`config.mk`:
```
export PLATFORM = asap7
export DESIGN_NAME = tdc_capture
export DESIGN_NICKNAME = d
export VERILOG_FILES = /design/src/rtl/tdc_pkg.sv /design/src/rtl/tdc_popcount.sv /design/src/rtl/tdc_capture.sv
export SDC_FILE = /design/constraint.sdc
export NUM_CORES = 1
export LEC_CHECK = 0
export BUFFER_PORTS_ARGS = -buffer_cell BUFx2_ASAP7_75t_R
export CORE_UTILIZATION = 55
export CORNER = TC
export DETAILED_ROUTE_END_ITERATION = 10
export PLACE_DENSITY = 0.85
export SLEW_MARGIN = 10
export SYNTH_ARGS = -nofsm -noshare
export SYNTH_HDL_FRONTEND = slang
export SYNTH_SLANG_ARGS = --single-unit
```
`constraint.sdc`:
```
# times in ps, capacitances in fF
create_clock -name clk -period 1470 [get_ports clk]
set_input_delay 147 -clock clk [delete_from_list [all_inputs] [get_ports clk]]
set_output_delay 147 -clock clk [all_outputs]
set_load 2 [all_outputs]
```
`src/rtl/tdc_pkg.sv`:
```
// Shared definitions for the tapped-delay-line capture block:
// controller state encoding, flush length and count-width helper.
package tdc_pkg;

  typedef enum logic [1:0] {
    IDLE   = 2'd0,
    FLUSH  = 2'd1,
    ACCUM  = 2'd2,
    REPORT = 2'd3
  } state_t;

  // Two synchroniser flops plus the registered popcount stage.
  localparam int FLUSH_CYCLES = 3;

  // Bits needed to hold a ones-count of 0..n_taps inclusive.
  function automatic int count_w(input int n_taps);
    return $clog2(n_taps + 1);
  endfunction

endpackage

```
`src/rtl/tdc_popcount.sv`:
```
// One delay-line channel: counts set taps (order-independent, so bubbles
// in the thermometer code do not matter) and registers the result.
module tdc_popcount
  import tdc_pkg::*;
#(
  parameter int N_TAPS = 16,
  parameter int CW     = count_w(N_TAPS)
) (
  input  logic              clk,
  input  logic              rst,
  input  logic [N_TAPS-1:0] i_word,
  output logic [CW-1:0]     o_count
);

  logic [CW-1:0] w_ones;
  logic [CW-1:0] r_count;

  // Sum the individual tap bits.
  always_comb begin
    w_ones = '0;
    for (int i = 0; i < N_TAPS; i++) begin
      w_ones = w_ones + CW'(i_word[i]);
    end
  end

  // Register the count so the adder tree is isolated from the accumulators.
  always_ff @(posedge clk or posedge rst) begin
    if (rst) r_count <= '0;
    else     r_count <= w_ones;
  end

  assign o_count = r_count;

endmodule

```
`src/rtl/tdc_capture.sv`:
```
// Multi-channel TDC capture: synchronises raw tap levels, converts them to
// counts, accumulates 2^ACC_LOG2 samples per channel (sum/min/max) and then
// reports one result word per channel over a valid/ready handshake.
module tdc_capture
  import tdc_pkg::*;
#(
  parameter  int N_TAPS   = 16,
  parameter  int N_CH     = 2,
  parameter  int ACC_LOG2 = 3,
  localparam int CW       = count_w(N_TAPS),
  localparam int CHW      = (N_CH > 1) ? $clog2(N_CH) : 1
) (
  input  logic                   clk,
  input  logic                   rst,
  input  logic [N_CH*N_TAPS-1:0] taps,
  input  logic                   start,
  output logic                   busy,
  output logic                   res_valid,
  input  logic                   res_ready,
  output logic [CHW-1:0]         res_ch,
  output logic [CW-1:0]          res_avg,
  output logic [CW-1:0]          res_min,
  output logic [CW-1:0]          res_max
);

  localparam int             SW         = CW + ACC_LOG2;
  localparam logic [7:0]     FLUSH_LAST = 8'(FLUSH_CYCLES - 1);
  localparam logic [7:0]     ACC_LAST   = 8'((1 << ACC_LOG2) - 1);
  localparam logic [CHW-1:0] CH_LAST    = CHW'(N_CH - 1);

  logic [N_CH*N_TAPS-1:0] r_sync_p0;
  logic [N_CH*N_TAPS-1:0] r_sync_p1;
  logic [CW-1:0]          w_cnt [N_CH];

  state_t         r_state;
  state_t         w_next;
  logic [7:0]     r_cnt;
  logic [CHW-1:0] r_ch;
  logic           w_xfer;

  logic [SW-1:0] r_sum [N_CH];
  logic [CW-1:0] r_min [N_CH];
  logic [CW-1:0] r_max [N_CH];
  logic [SW-1:0] w_shift;

  // Two-flop synchroniser on every tap bit; taps are asynchronous to clk.
  always_ff @(posedge clk or posedge rst) begin
    if (rst) begin
      r_sync_p0 <= '0;
      r_sync_p1 <= '0;
    end else begin
      r_sync_p0 <= taps;
      r_sync_p1 <= r_sync_p0;
    end
  end

  for (genvar c = 0; c < N_CH; c++) begin : g_ch
    tdc_popcount #(
      .N_TAPS (N_TAPS),
      .CW     (CW)
    ) u_popcount (
      .clk     (clk),
      .rst     (rst),
      .i_word  (r_sync_p1[c*N_TAPS +: N_TAPS]),
      .o_count (w_cnt[c])
    );
  end

  assign w_xfer = (r_state == REPORT) && res_ready;

  // Controller state register.
  always_ff @(posedge clk or posedge rst) begin
    if (rst) r_state <= IDLE;
    else     r_state <= w_next;
  end

  // Next-state decode: start only counts in IDLE; phases end on cycle counts.
  always_comb begin
    w_next = r_state;
    unique case (r_state)
      IDLE:    if (start) w_next = FLUSH;
      FLUSH:   if (r_cnt == FLUSH_LAST) w_next = ACCUM;
      ACCUM:   if (r_cnt == ACC_LAST) w_next = REPORT;
      REPORT:  if (w_xfer && (r_ch == CH_LAST)) w_next = IDLE;
      default: w_next = IDLE;
    endcase
  end

  // Phase cycle counter restarts at every state change.
  always_ff @(posedge clk or posedge rst) begin
    if (rst)                                       r_cnt <= '0;
    else if ((w_next != r_state) || (r_state == IDLE)) r_cnt <= '0;
    else                                           r_cnt <= r_cnt + 8'd1;
  end

  // Report channel pointer advances on each accepted result word.
  always_ff @(posedge clk or posedge rst) begin
    if (rst)                                 r_ch <= '0;
    else if (r_state != REPORT)              r_ch <= '0;
    else if (w_xfer && (r_ch == CH_LAST))    r_ch <= '0;
    else if (w_xfer)                         r_ch <= r_ch + CHW'(1);
  end

  // Per-channel statistics: cleared while flushing, updated once per ACCUM cycle.
  always_ff @(posedge clk or posedge rst) begin
    if (rst) begin
      for (int c = 0; c < N_CH; c++) begin
        r_sum[c] <= '0;
        r_min[c] <= '0;
        r_max[c] <= '0;
      end
    end else if (r_state == FLUSH) begin
      for (int c = 0; c < N_CH; c++) begin
        r_sum[c] <= '0;
        r_min[c] <= '1;
        r_max[c] <= '0;
      end
    end else if (r_state == ACCUM) begin
      for (int c = 0; c < N_CH; c++) begin
        r_sum[c] <= r_sum[c] + SW'(w_cnt[c]);
        if (w_cnt[c] < r_min[c]) r_min[c] <= w_cnt[c];
        if (w_cnt[c] > r_max[c]) r_max[c] <= w_cnt[c];
      end
    end
  end

  // Result mux; everything reads zero outside REPORT.
  always_comb begin
    w_shift   = r_sum[r_ch] >> ACC_LOG2;
    res_valid = (r_state == REPORT);
    busy      = (r_state != IDLE);
    res_ch    = '0;
    res_avg   = '0;
    res_min   = '0;
    res_max   = '0;
    if (r_state == REPORT) begin
      res_ch  = r_ch;
      res_avg = w_shift[CW-1:0];
      res_min = r_min[r_ch];
      res_max = r_max[r_ch];
    end
  end

endmodule

```
==> results of run 1 <==
==> layout by cell type, fill, tap and decap left out, drive strengths merged, types with 2 or more instances in the layout <==
master	instances
AND2	12
AND3	23
AND4	2
AO21	10
AO22	11
AO221	2
AO31	3
AO32	8
AOI22	14
BUF	73
CKINVDC	5
DFFASRHQN	121
FA	28
INV	116
MAJ	6
NAND2	32
NAND3	2
NOR2	9
NOR3	5
OA21	4
OA211	23
OA31	3
OAI21	13
OAI22	10
OR2	7
OR3	11
OR4	12
OR5	2
TIEHI	121
XNOR2	11
XOR2	2
==> state kept, by name, summed over array words and instances, names as in the netlist <==
signal and count:
r_min 10, r_sum 16, r_sync_p1 32, r_sync_p0 32, r_ch 1, r_state 2, r_cnt 8, r_max 10
g_ch.u_popcount.o_count 10
==> stage by stage <==
step                      util, %  instance area (um^2)  power (uW)  std cells
after floorplan                 -                  90.5         301        631
after global placement       63.5                  95.8         319        761
after detailed placement     63.5                  95.8         324        761
after CTS                    67.5                   102         427        793
after global routing         67.5                   102         441        793
final                        67.5                   102         427        793
==> layout make-up <==
type                    count  area, um^2  area share (%)
multi-input cells         267        33.1            32.5
clock buffers              17        3.37            3.31
clock inverters            15        2.68            2.63
tie cells                 121        5.29            5.19
repair buffers             56        4.13            4.05
well taps                  90        2.62            2.58
flip-flops and latches    121        45.9            45.0
inverters                 106        4.83            4.74
==> per-layer routing <==
metal  up-vias  global-route usage, %
M2        2947                   17.5
M1        1873                      -
M7           -                      0
M4          35                   3.64
M6           0                      0
M3         349                   19.0
M5           0                   1.79
==> critical path: stages (launching register included) <==
cell,delay [ps]
DFFASRHQNx1,68
XNOR2x2,43
FAx1,44
INVx1,19
FAx1,41
INVx1,21
FAx1,58
INVx1,18
FAx1,56
INVx1,18
FAx1,39
FAx1,39
XNOR2x2,37
XNOR2x2,35
XNOR2x2,28
==> worst min path at each step <==
stage | startpoint | endpoint | slack [ps]
6_report | r_sync_p0[25] | r_sync_p1[25] | 42
5_1_grt | r_sync_p0[25] | r_sync_p1[25] | 42
4_1_cts | r_sync_p0[25] | r_sync_p1[25] | 42
2_1_floorplan | r_sync_p0[0] | r_sync_p1[0] | 47
3_5_place_dp | r_sync_p0[15] | r_sync_p1[15] | 47
3_3_place_gp | r_sync_p0[12] | r_sync_p1[12] | 47
==> power by group through the flow <==
stage	combinational [uW]	clock, uW	sequential (uW)
3_3_place_gp	182	0	136
2_1_floorplan	171	0	130
6_report	189	103	135
4_1_cts	188	104	135
5_1_grt	197	107	137
3_5_place_dp	187	0	137
==> cell families (layout without fill, tap and decap cells) <==
kind of cell               Yosys count  in the layout  share of synthesized area, %
adders and majority gates           34             34                          7.63
DFF                                121            121                          53.8
AOI/OAI and AO/OA                  102            102                          15.4
buffers and inverters              122            194                          7.32
and+or+nand+nor                    118            118                          13.4
other                                1            121                        0.0513
xor gates and xnor gates            13             13                          2.45
==> flow_summary.ini, run 1 <==
[outcome]
status = complete, no violations

[job]
maxCapViolCount = 0

[synth]
ys_top_cells_by_count = DFFASRHQNx1 (121), INVx1 (101), NAND2x1 (30)
synthArstFlopShare_pct = 100
synth.top_cell.area_share_pct = 53.8
synthCells = 511
synth-seq-cells = 121
synth_ff_type = DFFASRHQNx1
synth_top_area_cell = DFFASRHQNx1
yosysMostFrequentCell = DFFASRHQNx1
syn_area_um2 = 85.3
ys.warnings.count = 1
ys_seq_area_share_pct = 53.8
avgSynthCellArea_um2 = 0.167
synth_area_leaders = DFFASRHQNx1 (54%), FAx1 (6.7%), INVx1 (5.2%), OA211x2 (3.1%), NAND2x1 (3.1%)
synth_cell_type_count = 42

[timing]
setup_violations = 0
slew_headroom_pct = 21.5
rsz0062_at_grt = no
finalWorstSetupSlack_ps = 884
fin_crit_sh_pct = 39.8
maxSlewViolCount = 0
period_minus_slack_ps = 586
skew_ps = 6.25
hold_ws_ps = 41.8
finalSetupTns_ps = 0
finalHoldViolCount = 0
tightest_slew_ps = 251
max_freq_mhz = 1710

[setup_path]
rr_worst_depth = 14
reg2reg_setup_slack_ps = 884
crit_fanout = 3
cp-startpoint = r_sync_p1[0]
cp-endpoint = g_ch[0].u_popcount.o_count[2]
timing.rr.start = r_sync_p1[0]
critPathKind = reg -> reg
worst_setup_path_end_kind = flop
worstReg2RegEnd = g_ch[0].u_popcount.o_count[2]
start_kind = flop
arrival_ps = 649
required_ps = 1533

[detailed_routing]
wl_per_cell_um = 1.75
drc_errors = 0
routed.top_layer = M5
drt-total-wl_mm = 1.39
drt_pre_antenna_iters = 4
antenna_left = 0
drt-initial-drc-count = 174
vias = 5204
routed-wl-m4_um = 152
drt-m2-wl_um = 426
dr_wl_m3_um = 781
viasPerCell = 6.56

[floorplanning]
io_pins = 54
start_util_pct = 56.5
core_area_um2 = 151
die_h_um = 14.5
dieWidth_um = 14.5
rows = 45
die_area_um2 = 209

[clock_network]
clock_latency_ps = 84
cts_root_buf = BUFx4
htreeDepth = 4
cts_hold_buf = 0
clock-sinks = 121
cts_inserted_buffers = 17
cts_tree = done
cts.repair.resized = 0
postCtsSetupBuffers = 0
path_clk_slew_ps = 16
clockBufferDepth = 2

[global_route]
grtUsageTotal_pct = 8.60
grt_pass1_wl_mm = 2.35
grt_overflow = 0
grt_pass1_vias = 5084
grt_start_max_net_pins = 66

[place]
dp_slack_ps = 889
dp_hpwl_mm = 1.04
place.gp.congestion = 0.547
portBuffers = 53

[pwr]
seq_power_share_pct = 31.7
p_sw_share_pct = 42.7
pwr-share-comb_pct = 44.2
ir_drop_mv = 1.52
p_int_uw = 245
p_leak_uw = 0.0608
power.density_nw_per_um2 = 4190
power.clock.fraction_pct = 24.2
p_sw_uw = 182

[worst_hold_path]
hp-class = reg -> reg
min_path_cells = 1

[cells_and_area]
fill_cells = 676
diodes = 0
nNetsFinal = 754
drive_above_1_share_pct = 24.3
area_delta_synth_final_pct = 19.5
Power figures use the tool's default switching activity.
==> run 2: changes to the inputs <==
--- a/config.mk
+++ b/config.mk
@@ -5,11 +5,12 @@
 export SDC_FILE = /design/constraint.sdc
 export NUM_CORES = 1
 export LEC_CHECK = 0
+export ABC_AREA = 1
 export BUFFER_PORTS_ARGS = -buffer_cell BUFx2_ASAP7_75t_R
-export CORE_UTILIZATION = 55
+export CORE_UTILIZATION = 54
 export CORNER = TC
 export DETAILED_ROUTE_END_ITERATION = 10
-export PLACE_DENSITY = 0.85
+export PLACE_DENSITY = 0.87
 export SLEW_MARGIN = 10
 export SYNTH_ARGS = -nofsm -noshare
 export SYNTH_HDL_FRONTEND = slang
==> constraint.sdc (replaced) <==
# times in ps, capacitances in fF
create_clock -name clk -period 530 [get_ports clk]
set_input_delay 53 -clock clk [delete_from_list [all_inputs] [get_ports clk]]
set_output_delay 53 -clock clk [all_outputs]
set_load 2 [all_outputs]
==> run 2 against run 1 <==
  * The flow now finishes with violations (negative setup slack)
  * Final cell count grew 15%
  * Clock power grew to 2.9 times the previous value
  * Critical path depth is the same
  * Register-to-register slack lost 890 ps
  * Sequential cell count is the same
  * First-iteration DRC count grew 21%
  * Worst setup slack lost 890 ps
  * Power grew to 2.9 times the previous value
  * Combinational power grew to 3.0 times the previous value
  * Fmax grew 9.1%
  * Die area grew 0.47%
  * Synthesized cell count grew 2.7%
  * Critical path type unchanged
  * Largest cell class unchanged
  * Largest power group unchanged
==> flow_summary.ini, run 2 <==
[clock_network]
path_clk_slew_ps = 16
cts.repair.resized = 0
clock-sinks = 121
cts_inserted_buffers = 17
clockBufferDepth = 2
htreeDepth = 4
cts_root_buf = BUFx4
clock_latency_ps = 86
cts_tree = done

[timing]
tightest_slew_ps = 215
finalWorstSetupSlack_ps = -6.58
setup_violations = 3
slew_headroom_pct = 32.9
period_minus_slack_ps = 537
skew_ps = 6.68
rsz0062_at_grt = yes
hold_ws_ps = 5.68
fin_crit_sh_pct = 101
finalHoldViolCount = 0
maxSlewViolCount = 0
max_freq_mhz = 1860

[detailed_routing]
drt-total-wl_mm = 1.63
viasPerCell = 6.19
wl_per_cell_um = 1.79
vias = 5637
drt-initial-drc-count = 211
routed-wl-m4_um = 176
antenna_left = 0
drt_pre_antenna_iters = 4
dr_wl_m3_um = 939
drc_errors = 0
drt-m2-wl_um = 473

[place]
dp_hpwl_um = 974
place.gp.congestion = 0.556
placed_cell_area_um2 = 95.1
portBuffers = 53
dp_cells = 778

[synth]
avgSynthCellArea_um2 = 0.160
syn_area_um2 = 84.2
ys_seq_area_share_pct = 54.5
synthArstFlopShare_pct = 100
synth_top_area_cell = DFFASRHQNx1
synth_cell_type_count = 35
ys.warnings.count = 1
yosysMostFrequentCell = DFFASRHQNx1
synthCells = 525
synth_area_leaders = DFFASRHQNx1 (54%), FAx1 (6.8%), INVx1 (6.1%), OAI21x1 (5.3%), NAND2x1 (5.2%)
synth_ff_type = DFFASRHQNx1
ys_top_cells_by_count = DFFASRHQNx1 (121), INVx1 (117), NAND2x1 (50)
synth.top_cell.area_share_pct = 54.5
synth-seq-cells = 121

[cells_and_area]
final_util_pct = 72.3
postLayoutCellArea_um2 = 109
reg.largest.list = r_sync_p0 (32), r_sync_p1 (32), r_sum (16)
drive_above_1_share_pct = 31.9
fin_cells = 911
area_delta_synth_final_pct = 29.6
mostFrequentLayoutCells = BUFx2 (150), DFFASRHQNx1 (121), TIEHIx1 (121)
layout_commonest_cell = BUFx2
diodes = 0
fill_cells = 576
nNetsFinal = 872

[setup_path]
worst_setup_path_end_kind = flop
max_stage_delay_ps = 66
required_ps = 595
arrival_ps = 601
start_kind = flop
critPathKind = reg -> reg
cp_cell_sequence = XNOR2x2 > FAx1 > INVx1 > FAx1 > INVx1 > FAx1 > INVx1 > FAx1 > INVx1 > FAx1 > BUFx3 > MAJx2 > OAI21x1 > XNOR2x2
crit_fanout = 2
cpMostUsedCell = FAx1
slowest_stage = DFFASRHQNx1

[outcome]
status = complete, but fails checks
violations = negative setup slack

[floorplanning]
die_area_um2 = 210
io_pins = 54
rows = 45
start_util_pct = 55.8
core_area_um2 = 151
die_h_um = 14.5
dieWidth_um = 14.5

[job]
maxCapViolCount = 0

[global_route]
grt_pass1_vias = 5358
grtUsageTotal_pct = 9.16
grt_start_max_net_pins = 122
grt_pass1_wl_mm = 2.46
grt_overflow = 0

[pwr]
power.density_nw_per_um2 = 11300
ir_drop_mv = 3.14
power_uw = 1230
p_leak_uw = 0.0670

[worst_hold_path]
hp-class = in -> reg
## run 2: worst max-delay path, delay by kind of cell (launching register included)
family / cells / cell delay [ps]
fa+ha+maj: 6 / 258
buf+inv: 5 / 108
xor+xnor: 2 / 73
flops: 1 / 66
compound gates: 1 / 10
## run 2: logic make-up after synthesis
logic type | Yosys count | share of synthesized area [%]
AOI/OAI and AO/OA | 110 | 15.3
xor gates and xnor gates | 14 | 2.67
adders and majority gates | 30 | 7.10
buffers and inverters | 137 | 8.07
DFF | 121 | 54.5
other | 1 | 0.0520
and+or+nand+nor | 112 | 12.4
## run 2: final timing paths
check	start	endpoint	cells past startpoint	slack (ps)
worst max register to register	r_sync_p1[16]	g_ch[1].u_popcount.o_count[3]	14	-7
worst max-delay path	r_sync_p1[16]	g_ch[1].u_popcount.o_count[3]	14	-7
min in group asynchronous	rst	r_sync_p0[7]	3	12
worst min register to register	r_sync_p0[5]	r_sync_p1[5]	1	42
worst min-delay path	taps[31]	r_sync_p0[31]	3	6
max in group asynchronous	rst	r_min[6]	3	446
## run 2: through the flow
stage | worst slack [ps] | setup TNS [ps]
global route | -23.0 | -90.5
global placement | 26.7 | 0
finish | -6.58 | -12.9
CTS | 5.11 | 0
floorplan | 26.5 | 0
detailed placement | 12.5 | 0
## run 2: routing by layer
metal	up-vias	GRT usage (%)
M7	-	0
M6	0	0
M5	2	2.28
M4	35	3.56
M3	387	21.3
M2	3217	17.3
M1	1996	-
## run 2: repair_timing
action                                  4_1_cts  5_1_grt
hold endpoints to repair                     33       32
setup buffers                                 0        4
endpoints found under the setup margin        0        7
hold buffers                                 65       32
## run 2: cell type report
cell class                      count  area, um^2  area share (%)
Clock buffer                       18        3.57            3.27
Multi-Input combinational cell    266        31.5            28.8
Tie cell                          121        5.29            4.85
Clock inverter                     14        3.03            2.78
Inverter                          125        5.73            5.25
Tap cell                           90        2.62            2.41
Timing Repair Buffer              156        11.5            10.6
Sequential cell                   121        45.9            42.0
## run 2: power by group
part,switching [uW],leakage [uW],internal [uW]
combinational,346,0.0390,226
sequential,64.0,0.0207,300
clock,139,0.00730,158
